===== src/rtl/key_entry_if.sv =====
// key_entry_if: keypad event, display and commit handshake bundle between scanner/consumer and key_entry_ctrl.
interface key_entry_if #(parameter int DIGITS = 4) ();
  logic [3:0]          key_num;
  logic                key_en;
  logic                out_ready;
  logic [4*DIGITS-1:0] out_data;
  logic                out_valid;
  logic [4*DIGITS-1:0] disp_data;
  logic [DIGITS-1:0]   disp_mask;
  logic                overflow;
  logic                busy;
  modport master (output key_num, key_en, out_ready, input out_data, out_valid, disp_data, disp_mask, overflow, busy);
  modport slave  (input key_num, key_en, out_ready, output out_data, out_valid, disp_data, disp_mask, overflow, busy);
endinterface


===== src/rtl/key_entry_ctrl.sv =====
// key_entry_ctrl: sequences keypad events into a hex entry, shows it live and commits it over valid/ready.
// Optional backspace key is enabled by defining KEY_ENTRY_BACKSPACE_EN.
module key_entry_ctrl #(
  parameter int         DIGITS         = 4,
  parameter logic [3:0] ENTER_KEY      = 4'hE,
  parameter logic [3:0] CLEAR_KEY      = 4'hF,
  parameter logic [3:0] BKSP_KEY       = 4'hD,
  parameter int         TIMEOUT_CYCLES = 100000000-1,
  parameter int         TO_WIDTH       = 27
) (
  input logic clk,
  input logic rst_n,
  key_entry_if.slave bus
);
  localparam int W  = 4*DIGITS;
  localparam int CW = $clog2(DIGITS+1);
  localparam logic [CW-1:0]       FULL   = CW'(DIGITS);
  localparam logic [CW-1:0]       ONE    = CW'(1);
  localparam logic [TO_WIDTH-1:0] TO_MAX = TO_WIDTH'(TIMEOUT_CYCLES);
  typedef enum logic [1:0] {IDLE, ENTRY, HOLD} state_t;
  state_t state, state_nxt;
  logic [W-1:0] buf_q, buf_nxt, odata_q, odata_nxt;
  logic [CW-1:0] cnt_q, cnt_nxt;
  logic [DIGITS-1:0] mask_q;
  logic [TO_WIDTH-1:0] to_q, to_nxt;
  logic oval_q, oval_nxt, ovf_q, ovf_nxt, busy_q;
  logic is_ent, is_clr, is_bk, is_dig, full, timeout, accept;
  assign is_ent = bus.key_en && bus.key_num == ENTER_KEY;
  assign is_clr = bus.key_en && bus.key_num == CLEAR_KEY;
`ifdef KEY_ENTRY_BACKSPACE_EN
  assign is_bk = bus.key_en && bus.key_num == BKSP_KEY;
`else
  assign is_bk = 1'b0;
`endif
  assign is_dig  = bus.key_en && !is_ent && !is_clr && !is_bk;
  assign full    = cnt_q == FULL;
  assign timeout = state == ENTRY && !bus.key_en && to_q == TO_MAX;
  assign accept  = state == HOLD && oval_q && bus.out_ready;
  always_ff @(posedge clk or negedge rst_n)
    if (!rst_n) state <= IDLE;
    else state <= state_nxt;
  always_comb begin
    state_nxt = state == IDLE  ? (is_dig ? ENTRY : IDLE)
              : state == ENTRY ? (is_ent ? HOLD : (is_clr || timeout || (is_bk && cnt_q == ONE)) ? IDLE : ENTRY)
              : (accept ? IDLE : HOLD);
  end
  always_comb begin
    buf_nxt   = buf_q;
    cnt_nxt   = cnt_q;
    odata_nxt = odata_q;
    oval_nxt  = oval_q;
    ovf_nxt   = state == ENTRY && is_dig && full;
    if (state != HOLD && is_dig && !full) begin
      buf_nxt = W'({buf_q, bus.key_num});
      cnt_nxt = cnt_q + ONE;
    end
    if (state == ENTRY && is_bk) begin
      buf_nxt = buf_q >> 4;
      cnt_nxt = cnt_q - ONE;
    end
    if (state == ENTRY && is_ent) begin
      odata_nxt = buf_q;
      oval_nxt  = 1'b1;
    end
    if ((state == ENTRY && (is_clr || timeout)) || accept) begin
      buf_nxt = '0;
      cnt_nxt = '0;
    end
    if (accept) oval_nxt = 1'b0;
    to_nxt = (state_nxt == ENTRY && !bus.key_en) ? to_q + TO_WIDTH'(1) : '0;
  end
  always_ff @(posedge clk or negedge rst_n)
    if (!rst_n) begin
      buf_q   <= '0;
      cnt_q   <= '0;
      odata_q <= '0;
      oval_q  <= 1'b0;
      ovf_q   <= 1'b0;
      to_q    <= '0;
      mask_q  <= '0;
      busy_q  <= 1'b0;
    end else begin
      buf_q   <= buf_nxt;
      cnt_q   <= cnt_nxt;
      odata_q <= odata_nxt;
      oval_q  <= oval_nxt;
      ovf_q   <= ovf_nxt;
      to_q    <= to_nxt;
      mask_q  <= DIGITS'((64'd1 << cnt_nxt) - 64'd1);
      busy_q  <= state_nxt != IDLE;
    end
  assign bus.disp_data = buf_q;
  assign bus.disp_mask = mask_q;
  assign bus.out_data  = odata_q;
  assign bus.out_valid = oval_q;
  assign bus.overflow  = ovf_q;
  assign bus.busy      = busy_q;
endmodule

===== src/flat_wrapper.sv =====
// flat-port wrapper written by rule: the top's interface ports become plain ports
module key_entry_ctrl_flat 
#(
  parameter int         DIGITS         = 4,
  parameter logic [3:0] ENTER_KEY      = 4'hE,
  parameter logic [3:0] CLEAR_KEY      = 4'hF,
  parameter logic [3:0] BKSP_KEY       = 4'hD,
  parameter int         TIMEOUT_CYCLES = 100000000-1,
  parameter int         TO_WIDTH       = 27
)
  (clk, rst_n, bus_key_num, bus_key_en, bus_out_ready, bus_out_data, bus_out_valid, bus_disp_data, bus_disp_mask, bus_overflow, bus_busy);
  key_entry_if #(.DIGITS(DIGITS)) bus_i ();
  input logic clk;
  input logic rst_n;
  input wire logic [$bits(bus_i.key_num)-1:0] bus_key_num;
  input wire logic [$bits(bus_i.key_en)-1:0] bus_key_en;
  input wire logic [$bits(bus_i.out_ready)-1:0] bus_out_ready;
  output wire logic [$bits(bus_i.out_data)-1:0] bus_out_data;
  output wire logic [$bits(bus_i.out_valid)-1:0] bus_out_valid;
  output wire logic [$bits(bus_i.disp_data)-1:0] bus_disp_data;
  output wire logic [$bits(bus_i.disp_mask)-1:0] bus_disp_mask;
  output wire logic [$bits(bus_i.overflow)-1:0] bus_overflow;
  output wire logic [$bits(bus_i.busy)-1:0] bus_busy;
  assign bus_i.key_num = bus_key_num;
  assign bus_i.key_en = bus_key_en;
  assign bus_i.out_ready = bus_out_ready;
  assign bus_out_data = bus_i.out_data;
  assign bus_out_valid = bus_i.out_valid;
  assign bus_disp_data = bus_i.disp_data;
  assign bus_disp_mask = bus_i.disp_mask;
  assign bus_overflow = bus_i.overflow;
  assign bus_busy = bus_i.busy;
  key_entry_ctrl #(.DIGITS(DIGITS), .ENTER_KEY(ENTER_KEY), .CLEAR_KEY(CLEAR_KEY), .BKSP_KEY(BKSP_KEY), .TIMEOUT_CYCLES(TIMEOUT_CYCLES), .TO_WIDTH(TO_WIDTH)) u_core (.clk(clk), .rst_n(rst_n), .bus(bus_i));
endmodule

===== config.mk =====
export PLATFORM = asap7
export DESIGN_NAME = key_entry_ctrl_flat
export DESIGN_NICKNAME = d
export VERILOG_FILES = /design/src/rtl/key_entry_if.sv /design/src/rtl/key_entry_ctrl.sv /design/src/flat_wrapper.sv
export SDC_FILE = /design/constraint.sdc
export NUM_CORES = 1
export LEC_CHECK = 0
export BUFFER_PORTS_ARGS = -buffer_cell BUFx2_ASAP7_75t_R
export CAP_MARGIN = 25
export CORE_MARGIN = 2
export CORE_UTILIZATION = 55
export CORNER = TC
export CTS_CLUSTER_SIZE = 25
export DETAILED_ROUTE_END_ITERATION = 16
export GPL_ROUTABILITY_DRIVEN = 0
export GPL_TIMING_DRIVEN = 0
export PLACE_DENSITY_LB_ADDON = 0.2
export SLEW_MARGIN = 20
export SYNTH_ARGS = -nofsm -noshare
export SYNTH_HDL_FRONTEND = slang
export SYNTH_SLANG_ARGS = --single-unit

===== constraint.sdc =====
# times in ps, capacitances in fF
create_clock -name clk -period 450 [get_ports clk]
set_input_delay 45 -clock clk [delete_from_list [all_inputs] [get_ports clk]]
set_output_delay 45 -clock clk [all_outputs]
set_load 0.5 [all_outputs]

==> metrics <==
status=finished clean; LEAKAGE=38.0 nW; Area Overhead vs Synth=19.9%; Worst VDD drop=0.00359 V; H-tree levels=3; clock root cell=BUFx2; skew final=6.60 ps; Simple-Gate Fraction of Synth Area=26.0%; Hold Violations, Final=0; DR DRC count=0; Reg power frac=44.7%; leading area contributor after synthesis=DFFASRHQNx1; top-area cell type share of the netlist area=53.7%; number of clock sinks=70; die area=182 um^2; num rows=34; fin crit share=70.1%; setup violators final=0; Comb power frac=37.5%; Worst slew margin=35.1%; vias in the first global route=3165; Layout fillers=475; RSZ-0062 raised after global routing=false; Power Density=10600 nW/um^2; total CTS buffers=9; pin count of the biggest net entering global routing=71; CP cell instances=OR4x2 > OR3x1 > BUFx6f > OR3x2 > OAI21x1 > AND3x1; CP arrival=362 ps; # port buffers=46; sequential area share after synthesis=53.7%; core area=86.3 um^2; Ports=47; Yosys warnings=1; worst skew pair latency=65 ps; Die Wd=13.5 um; Clk pwr share=17.8%; clock-pin slew on the worst setup and hold paths=38 ps; Final ANT Viol Nets=0; CP endpoint kind=flip-flop; Initial Util=57.3%; Synth area leaders=DFFASRHQNx1 (54%), NAND2x1 (8.5%), OA211x2 (4.7%); CP max stage delay=82 ps; Worst-Margin Slew=208 ps; DP HPWL=684 um; Initial DRT Pass Iterations=3; Max Slew Vio Count=0; Critical Path Start Type=flip-flop; Async S/R FF share, synth=100%; xor and xnor area share after synthesis=1.65%; Int Pwr=0.409 mW; grt total ovfl=0; CTS Buffer Depth=2; Final Instance Area=59.3 um^2; syn_area_per_cell=0.150 um^2; worst hold path class=input pin to flip-flop; upper clock frequency limit=3.17 GHz; DRT iter0 DRCs=73; gate count of the mapped netlist=330; post-synthesis compound-gate area fraction=11.9%; Netlist cell types=33; slowest stage cell, crit path=DFFASRHQNx1; Crit Path Max Fanout=10; Post-CTS Resized=0; via/cell ratio=6.31; drt total wl=914 um; Setup Fix Bufs, Post-CTS=0; global-route wire length before repair=1480 um; total of max-cap violations=0; Cell Area, Placed=57.8 um^2; Post-Route Setup TNS=0 ps; largest family of logic cells by synthesized area=simple AND/OR/NAND/NOR gates; # nets final=465; mapped cell area=49.5 um^2; WS Path Type=flip-flop to flip-flop; WL/cell=1.73 um; Die Y=13.5 um; Adder-Cell Fraction of Synth Area=0%; Sw Share=34.7%; NetSw=0.217 mW; total number of vias=3339; Most used DFF post-synth=DFFASRHQNx1; CTS tree=built; fraction of final layout cells sized beyond drive strength 1=30.6%; Yosys reg bits=70; Tmin final=316 ps; Inserted Diodes=0; gr usage total=6.19%; WP data required=496 ps
==> state kept, by name, indices dropped and copies added (netlist names) <==
signal	count
u_core.bus.disp_mask	3
u_core.to_q	27
u_core.state	2
u_core.bus.disp_data	16
u_core.bus.busy	1
u_core.bus.out_valid	1
u_core.cnt_q	3
u_core.bus.out_data	16
u_core.bus.overflow	1
==> stage by stage <==
step	worst slack [ps]	cells	hold WS [ps]	utilization, %	power, mW
after floorplan	160	399	23.8	-	0.440
after global placement	144	513	67.5	67.0	0.522
after detailed placement	142	513	67.2	67.0	0.524
after CTS	135	528	1.41	68.7	0.631
after global routing	122	529	3.05	68.8	0.652
final	134	529	7.40	68.8	0.626
==> layout by cell type, fill, tap and decap left out, types with 5 or more instances in the layout <==
master / count
BUFx2: 67
NAND2x1: 48
OR2x2: 6
OA21x2: 18
OAI21x1: 7
NOR2x1: 5
OR4x1: 7
AND3x1: 24
TIEHIx1: 70
AND2x2: 11
OR3x1: 16
OA211x2: 20
DFFASRHQNx1: 70
INVx1: 51
AND4x1: 8
==> metal layers <==
metal | up-vias | part of all wire (%) | GRT usage, % | wire, um
M1 | 1275 | - | - | -
M2 | 1837 | 37 | 13.1 | 337
M3 | 188 | 52 | 13.3 | 475
M4 | 39 | 7.8 | 1.42 | 71
M5 | 0 | 3.2 | 2.30 | 29
M6 | 0 | 0 | 0 | 0
M7 | - | 0 | 0 | 0
==> synth_stat cells, types with 2 or more instances <==
cell and n:
DFFASRHQNx1 70, NAND3x1 2, OR4x1 7, OR5x1 2, AND3x1 24, AND4x1 8
OR2x2 6, NOR2x1 5, NAND2x1 48, OR2x4 2, AND2x2 11, BUFx2 12
OR3x1 16, AND5x1 2, OA211x2 20, OA21x2 18, INVx1 51, AO21x1 3
XOR2x2 3, OAI21x1 7
==> worst max-delay path, delay by kind of cell, from the launching register on <==
family / cells / cell delay, ps
AO/OA/AOI/OAI: 1 / 15
AND/OR/NAND/NOR: 4 / 174
flip-flops: 1 / 82
buffers and inverters: 1 / 23
==> power by group through the flow <==
stage / clock (mW) / combinational (mW) / sequential, mW
6_report: 0.111 / 0.235 / 0.280
4_1_cts: 0.112 / 0.239 / 0.280
2_1_floorplan: 0 / 0.160 / 0.280
5_1_grt: 0.117 / 0.252 / 0.283
3_3_place_gp: 0 / 0.237 / 0.285
3_5_place_dp: 0 / 0.238 / 0.286
==> path summary, 6_finish.rpt <==
check	cells past startpoint	from	to	slack (ps)
setup / recovery	6	u_core.to_q[0]	u_core.to_q[21]	134
hold / removal	2	bus_key_num[3]	u_core.bus.disp_data[3]	7
hold reg to reg	1	u_core.to_q[17]	u_core.to_q[17]	65
min in group asynchronous	1	rst_n	u_core.bus.out_data[7]	11
max in group asynchronous	1	rst_n	u_core.to_q[6]	392
setup reg to reg	6	u_core.to_q[0]	u_core.to_q[21]	134
==> cells by family (layout without fill, tap and decap cells) <==
logic type	after synthesis	after routing
and+or+nand+nor	137	137
DFF	70	70
buffers and inverters	65	127
AOI/OAI and AO/OA	52	52
xor gates and xnor gates	5	5
other	1	70
==> layout make-up <==
type | instances | area, um^2 | area share [%]
Buffer | 14 | 1.11 | 1.87
Tap cell | 68 | 1.98 | 3.34
Tie cell | 70 | 3.06 | 5.16
Multi-Input combinational cell | 194 | 19.5 | 32.9
Inverter | 51 | 2.23 | 3.76
Clock buffer | 11 | 1.06 | 1.79
Timing Repair Buffer | 47 | 3.44 | 5.80
Clock inverter | 4 | 0.350 | 0.590
Sequential cell | 70 | 26.5 | 44.7
==> what timing repair did <==
action,4_1_cts,5_1_grt
hold buffers,0,1
hold endpoints to repair,0,1
setup endpoints to repair,0,0
Power figures use the tool's default switching activity.
